[src/rtl/bucket_request_pkg.sv]
// Shared probe-engine definitions used by the bucket request stage.
package bucket_request_pkg;

  localparam int ADDR_W  = 48;
  localparam int VALUE_W = 64;

  typedef enum logic {
    REQ_EMPTY = 1'b0,
    REQ_HELD  = 1'b1
  } req_state_t;

  // Bucket byte address; hash bits shifted past the address width are dropped
  // and the sum wraps modulo 2^ADDR_W.
  function automatic logic [ADDR_W-1:0] bucket_addr(
    input logic [ADDR_W-1:0]  base,
    input logic [VALUE_W-1:0] hash,
    input int                 shift
  );
    logic [VALUE_W-1:0] shifted;
    shifted = hash << shift;
    return base + shifted[ADDR_W-1:0];
  endfunction

endpackage

[src/rtl/bucket_request_pending_fifo.sv]
// In-order first-word-fall-through FIFO that parks probe values until their
// bucket comes back. The head reads as zero while the FIFO is empty.
module pending_fifo
  import bucket_request_pkg::*;
#(
  parameter int DEPTH_LOG2 = 5,
  parameter int WIDTH      = VALUE_W
) (
  input  logic                  clk,
  input  logic                  rst,
  input  logic                  push,
  input  logic [WIDTH-1:0]      push_data,
  input  logic                  pop,
  output logic [WIDTH-1:0]      pop_data,
  output logic [DEPTH_LOG2:0]   count,
  output logic                  empty,
  output logic                  full
);

  localparam int DEPTH = 1 << DEPTH_LOG2;

  logic [WIDTH-1:0]      mem [DEPTH];
  logic [DEPTH_LOG2-1:0] wr_ptr;
  logic [DEPTH_LOG2-1:0] rd_ptr;
  logic [DEPTH_LOG2:0]   count_q;
  logic                  do_push;
  logic                  do_pop;

  assign empty   = (count_q == '0);
  assign full    = count_q[DEPTH_LOG2];
  assign do_push = push & ~full;
  assign do_pop  = pop & ~empty;
  assign count   = count_q;
  assign pop_data = empty ? '0 : mem[rd_ptr];

  // Storage write; contents need no reset because the head is masked when empty.
  always_ff @(posedge clk) begin
    if (do_push) mem[wr_ptr] <= push_data;
  end

  // Pointer and occupancy tracking; a pop on empty leaves everything untouched.
  always_ff @(posedge clk or posedge rst) begin
    if (rst) begin
      wr_ptr  <= '0;
      rd_ptr  <= '0;
      count_q <= '0;
    end else begin
      if (do_push) wr_ptr <= wr_ptr + 1'b1;
      if (do_pop)  rd_ptr <= rd_ptr + 1'b1;
      case ({do_push, do_pop})
        2'b10:   count_q <= count_q + 1'b1;
        2'b01:   count_q <= count_q - 1'b1;
        default: count_q <= count_q;
      endcase
    end
  end

endmodule

[src/rtl/bucket_request.sv]
// Turns (value, hash) pairs from the hash stage into tagged bucket read
// requests and queues each value in order for the compare stage.
//
// state     | meaning
// ----------|------------------------------------------------------------
// REQ_EMPTY | no request presented on the memory port
// REQ_HELD  | request valid; held stable until memory takes it (no stall)
module bucket_request
  import bucket_request_pkg::*;
#(
  parameter int BUCKET_SHIFT    = 6,
  parameter int PEND_DEPTH_LOG2 = 5,
  parameter int TAG_W           = 8
) (
  input  logic                       clk,
  input  logic                       rst,
  input  logic [ADDR_W-1:0]          table_base_in,
  input  logic                       empty_in,
  output logic                       read_en_out,
  input  logic [VALUE_W-1:0]         value_in,
  input  logic [VALUE_W-1:0]         hash_in,
  output logic                       mem_req_valid_out,
  output logic [ADDR_W-1:0]          mem_req_addr_out,
  output logic [TAG_W-1:0]           mem_req_tag_out,
  input  logic                       mem_req_stall_in,
  output logic                       empty_out,
  input  logic                       read_en_in,
  output logic [VALUE_W-1:0]         value_out,
  output logic [PEND_DEPTH_LOG2:0]   outstanding_out,
  output logic                       done
);

  req_state_t          state_q;
  req_state_t          state_d;
  logic [ADDR_W-1:0]   addr_q;
  logic [TAG_W-1:0]    tag_q;
  logic [TAG_W-1:0]    tag_cnt_q;
  logic                accept;
  logic                space;
  logic                load;
  logic                pend_full;

  // Space comes from the registered count, so a same-cycle downstream pop
  // does not open a slot until the next cycle.
  assign accept = (state_q == REQ_HELD) & ~mem_req_stall_in;
  assign space  = ~pend_full;
  assign load   = ~rst & ~empty_in & space & ((state_q == REQ_EMPTY) | accept);

  assign read_en_out       = load;
  assign mem_req_valid_out = (state_q == REQ_HELD);
  assign mem_req_addr_out  = addr_q;
  assign mem_req_tag_out   = tag_q;
  assign done              = empty_in & (state_q == REQ_EMPTY) & empty_out;

  // Request register next state.
  always_comb begin
    state_d = state_q;
    case (state_q)
      REQ_EMPTY: if (load) state_d = REQ_HELD;
      REQ_HELD:  if (accept && !load) state_d = REQ_EMPTY;
      default:   state_d = REQ_EMPTY;
    endcase
  end

  // Request state register.
  always_ff @(posedge clk or posedge rst) begin
    if (rst) state_q <= REQ_EMPTY;
    else     state_q <= state_d;
  end

  // Request address/tag capture and sequential tag generation.
  always_ff @(posedge clk or posedge rst) begin
    if (rst) begin
      addr_q    <= '0;
      tag_q     <= '0;
      tag_cnt_q <= '0;
    end else if (load) begin
      addr_q    <= bucket_addr(table_base_in, hash_in, BUCKET_SHIFT);
      tag_q     <= tag_cnt_q;
      tag_cnt_q <= tag_cnt_q + 1'b1;
    end
  end

  pending_fifo #(
    .DEPTH_LOG2 (PEND_DEPTH_LOG2),
    .WIDTH      (VALUE_W)
  ) u_pending (
    .clk       (clk),
    .rst       (rst),
    .push      (load),
    .push_data (value_in),
    .pop       (read_en_in),
    .pop_data  (value_out),
    .count     (outstanding_out),
    .empty     (empty_out),
    .full      (pend_full)
  );

endmodule
[config.mk]
export PLATFORM = asap7
export DESIGN_NAME = bucket_request
export DESIGN_NICKNAME = d
export VERILOG_FILES = /design/src/rtl/bucket_request_pkg.sv /design/src/rtl/bucket_request_pending_fifo.sv /design/src/rtl/bucket_request.sv
export SDC_FILE = /design/constraint.sdc
export NUM_CORES = 2
export LEC_CHECK = 0
export BUFFER_PORTS_ARGS = -buffer_cell BUFx3_ASAP7_75t_R
export CAP_MARGIN = 20
export CORE_MARGIN = 1.5
export CORE_UTILIZATION = 40
export CORNER = WC
export CTS_CLUSTER_DIAMETER = 10
export DETAILED_ROUTE_END_ITERATION = 8
export SLEW_MARGIN = 20
export SYNTH_ARGS = -nofsm -noshare
export SYNTH_HDL_FRONTEND = slang
export SYNTH_SLANG_ARGS = --single-unit
export TNS_END_PERCENT = 20
[constraint.sdc]
# times in ps, capacitances in fF
create_clock -name clk -period 784 [get_ports clk]
set_input_delay 78.4 -clock clk [delete_from_list [all_inputs] [get_ports clk]]
set_output_delay 78.4 -clock clk [all_outputs]
set_load 2 [all_outputs]
==> flow_metrics.tcl <==
set metrics [dict create \
    status "complete, but fails checks" \
    violations "negative setup slack" \
    wl_mm 40.0 \
    crit_buf_inv 6 \
    vias_per_cell 8.40 \
    ys_seq_area_share_pct 42.5 \
    async_reset_ff_share_pct 3.80 \
    crit_path_start_kind "flop" \
    worstPathRequired_ps 706 \
    cp-end-kind "primary output" \
    peakVddDrop_mv 3.09 \
    io_buffers 288 \
    dp_cells 12000 \
    crit_path_cell_trace "BUFx10 -> BUFx12f -> BUFx12f -> BUFx4f -> AND2x2 -> AO21x1 -> AO21x1 -> AO21x1 -> AND3x1 -> OR3x1 -> INVx1 -> OA21x2 -> BUFx3" \
    p_switching_mw 3.58 \
    syn_avg_cell_area_sq_um 0.127 \
    hold_class "in -> reg" \
    final_nets 11900 \
    synth_common_cells "AO21x1 (3376), DFFHQNx1 (2048), NOR2x1 (1545), AND2x2 (1050), BUFx2 (891)" \
    antenna_cells 0 \
    cts_tree "done" \
    numCtsBuffers 134 \
    core_area_sq_mm 0.00367 \
    synth.top_cells.by_area "DFFHQNx1 (40%), AO21x1 (20%), NOR2x1 (9.2%)" \
    synth_top_area_share_pct 40.4 \
    syn_to_final_growth_pct 7.04 \
    synth-seq-cells 2129 \
    crit_arrival_ps 758 \
    cts_buffer_depth 4 \
    fin_ws_ps -52.8 \
    seq_power_share_pct 36.7 \
    clk_latency_ps 165 \
    sw_frac_of_total_pct 31.7 \
    grt_pass1_vias 91000 \
    dr_wl_m3_mm 19.4 \
    synth_cell_types 52 \
    power.internal_mw 7.68 \
    path_class "reg -> out" \
    worst_pin_slew_ps 256 \
    dieArea_sq_mm 0.00407 \
    grt_pass1_wl_mm 56.9 \
    critPathTopFamily "buffers and inverters" \
    drt-m2-wl_mm 15.7 \
    yosysWarnings 1 \
    path_max_fanout 18 \
    dr.pass1.iters 5 \
    finClkSkew_ps 14.9 \
    die_x_um 63.8 \
    cts.reportedPaths.clkPinSlew_ps 24 \
    cp_common_cell "AO21x1" \
    core.rowCount 224 \
    relSlewSlack_pct 20.1 \
    start_util_pct 40.2 \
    final_max_slew_viol_count 0 \
    clock_sinks 2129 \
    power_frac_comb_pct 41.1 \
    rsz0062_at_grt "true" \
    antenna_left 0 \
    p_total_mw 11.3 \
    whs_ps 25.6 \
    grt_overflow 0 \
    h-tree-depth 4 \
    syn_area_sq_mm 0.00148 \
    drive_gt1_share_pct 27.2 \
    syn_inst 11700 \
    dominantRegCellSynth "DFFHQNx1" \
    dpl_cell_area_sq_mm 0.00147 \
    cpMaxStageDelayCell "DFFASRHQNx1" \
    instances_no_fill 12500 \
    period_needed_ps 837 \
    cpPeakStageDelay_ps 92 \
    fp.dieH_um 63.8 \
    p_leak_nw 20800 \
    hpwl_mm 23.8 \
    fmax_mhz 1200 \
    wl_m4_mm 4.17 \
    finish.utilization_pct 43.0 \
    finalSetupViolCount 64 \
    drc 0 \
    num_io_pins 311 \
    p_per_area_mw_per_mm2 7130 \
    pwr-share-clk_pct 22.2 \
    cap_violations 0 \
    grt_max_degree 78 \
    finalHoldViolCount 0 \
    synth_most_common_cell "AO21x1" \
    final_area_sq_mm 0.00158 \
    num_vias 105000 \
    synth_area_leader_cell "DFFHQNx1" \
    dr.first_iter.drc_count 2230 \
    gp_congestion 0.574 \
    clock-root-buffer "BUFx16f" \
    post_drt_wl_per_cell_um 3.21 \
    finalCritPeriodShare_pct 107 \
    grt_usage_pct 11.3 \
]
==> cell type report <==
| type | instances | area [sq um] |
|---|---|---|
| clock inverter | 42 | 7.83 |
| multi-input combinational | 8192 | 750 |
| fill | 17200 | 2090 |
| sequential | 2129 | 628 |
| timing repair buffer | 947 | 95.3 |
| inverter | 216 | 10.1 |
| tie | 81 | 3.54 |
| clock buffer | 191 | 67.0 |
| tap | 674 | 19.7 |
==> power by group through the flow <==
| stage | Clock, mW | Sequential (mW) | Combinational (mW) |
|---|---|---|---|
| 2_1_floorplan | 0 | 4.17 | 3.61 |
| 3_3_place_gp | 0 | 4.22 | 4.38 |
| 3_5_place_dp | 0 | 4.23 | 4.40 |
| 4_1_cts | 2.52 | 4.14 | 4.57 |
| 5_1_grt | 2.60 | 4.18 | 4.84 |
| 6_report | 2.50 | 4.14 | 4.63 |
==> cells in the final DEF, fill, tap and decap left out, types with 24 or more instances in the layout <==
| cell | instances |
|---|---|
| MAJx2 | 44 |
| AO21x1 | 3376 |
| NOR2x1 | 1545 |
| OA21x2 | 577 |
| AND3x1 | 207 |
| AOI21x1 | 65 |
| XNOR2x2 | 24 |
| AO21x2 | 39 |
| BUFx24 | 127 |
| BUFx4f | 35 |
| INVx1 | 208 |
| OA211x2 | 178 |
| DFFASRHQNx1 | 81 |
| BUFx3 | 359 |
| BUFx6f | 104 |
| BUFx2 | 367 |
| AND2x2 | 1017 |
| OR3x1 | 176 |
| TIEHIx1 | 81 |
| DFFHQNx1 | 2048 |
| BUFx12f | 39 |
| XOR2x2 | 64 |
| NAND2x1 | 698 |
| AND2x4 | 33 |
| BUFx5 | 54 |
==> registers in the layout, indices dropped and copies added (netlist names) <==
register / flops
mem_req_valid_out: 1
tag_cnt_q: 8
u_pending.count: 6
u_pending.wr_ptr: 5
mem_req_tag_out: 8
mem_req_addr_out: 48
u_pending.mem: 2048
u_pending.rd_ptr: 5
==> worst reg2reg max path, stage delays in order (launching register included) <==
cell,delay [ps]
DFFASRHQNx1,114
INVx3,21
OR3x1,44
AO21x2,61
INVx4,54
AND3x1,93
AND3x1,135
BUFx3,117
NOR2x1,54
AO21x1,38
==> path summary, 6_finish.rpt <==
check | cells past startpoint | slack, ps | endpoint | start
worst min-delay path | 4 | 26 | u_pending.mem[1][37] | value_in[37]
min in group asynchronous | 6 | 56 | mem_req_addr_out[38] | rst
worst max register to register | 9 | 36 | u_pending.mem[26][59] | u_pending.count[5]
worst min register to register | 2 | 96 | u_pending.mem[22][50] | u_pending.mem[22][50]
max in group asynchronous | 7 | 545 | mem_req_addr_out[6] | rst
worst max-delay path | 13 | -53 | value_out[53] | u_pending.rd_ptr[0]
==> through the flow <==
step	setup TNS (ps)	worst slack, ps
finish	-1980	-52.8
global route	-3726	-77.2
CTS	-3055	-64.0
detailed placement	0	62.4
global placement	0	64.4
floorplan	0	130
==> repair_timing <==
action                     4_1_cts  5_1_grt
gates resized for setup        173       67
setup buffers                   15        6
pin swaps                       29       29
hold endpoints to repair      2138        0
gates cloned                    10        8
setup endpoints to repair       64       64
hold buffers                   245        0
==> cell families (layout without fill, tap and decap cells) <==
family                   after synthesis  in the layout  share of synthesized area (%)
adder cells (fa/ha/maj)               47             47                          0.432
flip-flops                          2129           2129                           42.5
AO/OA/AOI/OAI                       4303           4303                           26.9
AND/OR/NAND/NOR                     3754           3754                           22.3
buffers and inverters               1335           1396                           6.87
other                                  1             81                        0.00296
XOR/XNOR                              88             88                          0.956
==> routing by layer <==
metal / track usage (%) / vias to the layer above / part of all wire, %
M7: 0 / - / 0
M6: 0 / 0 / 0.017
M5: 1.55 / 2 / 1.9
M4: 2.52 / 501 / 10
M3: 23.4 / 6128 / 49
M2: 27.4 / 59300 / 39
M1: - / 38800 / -
No activity file was read; power rests on OpenSTA's default activity.
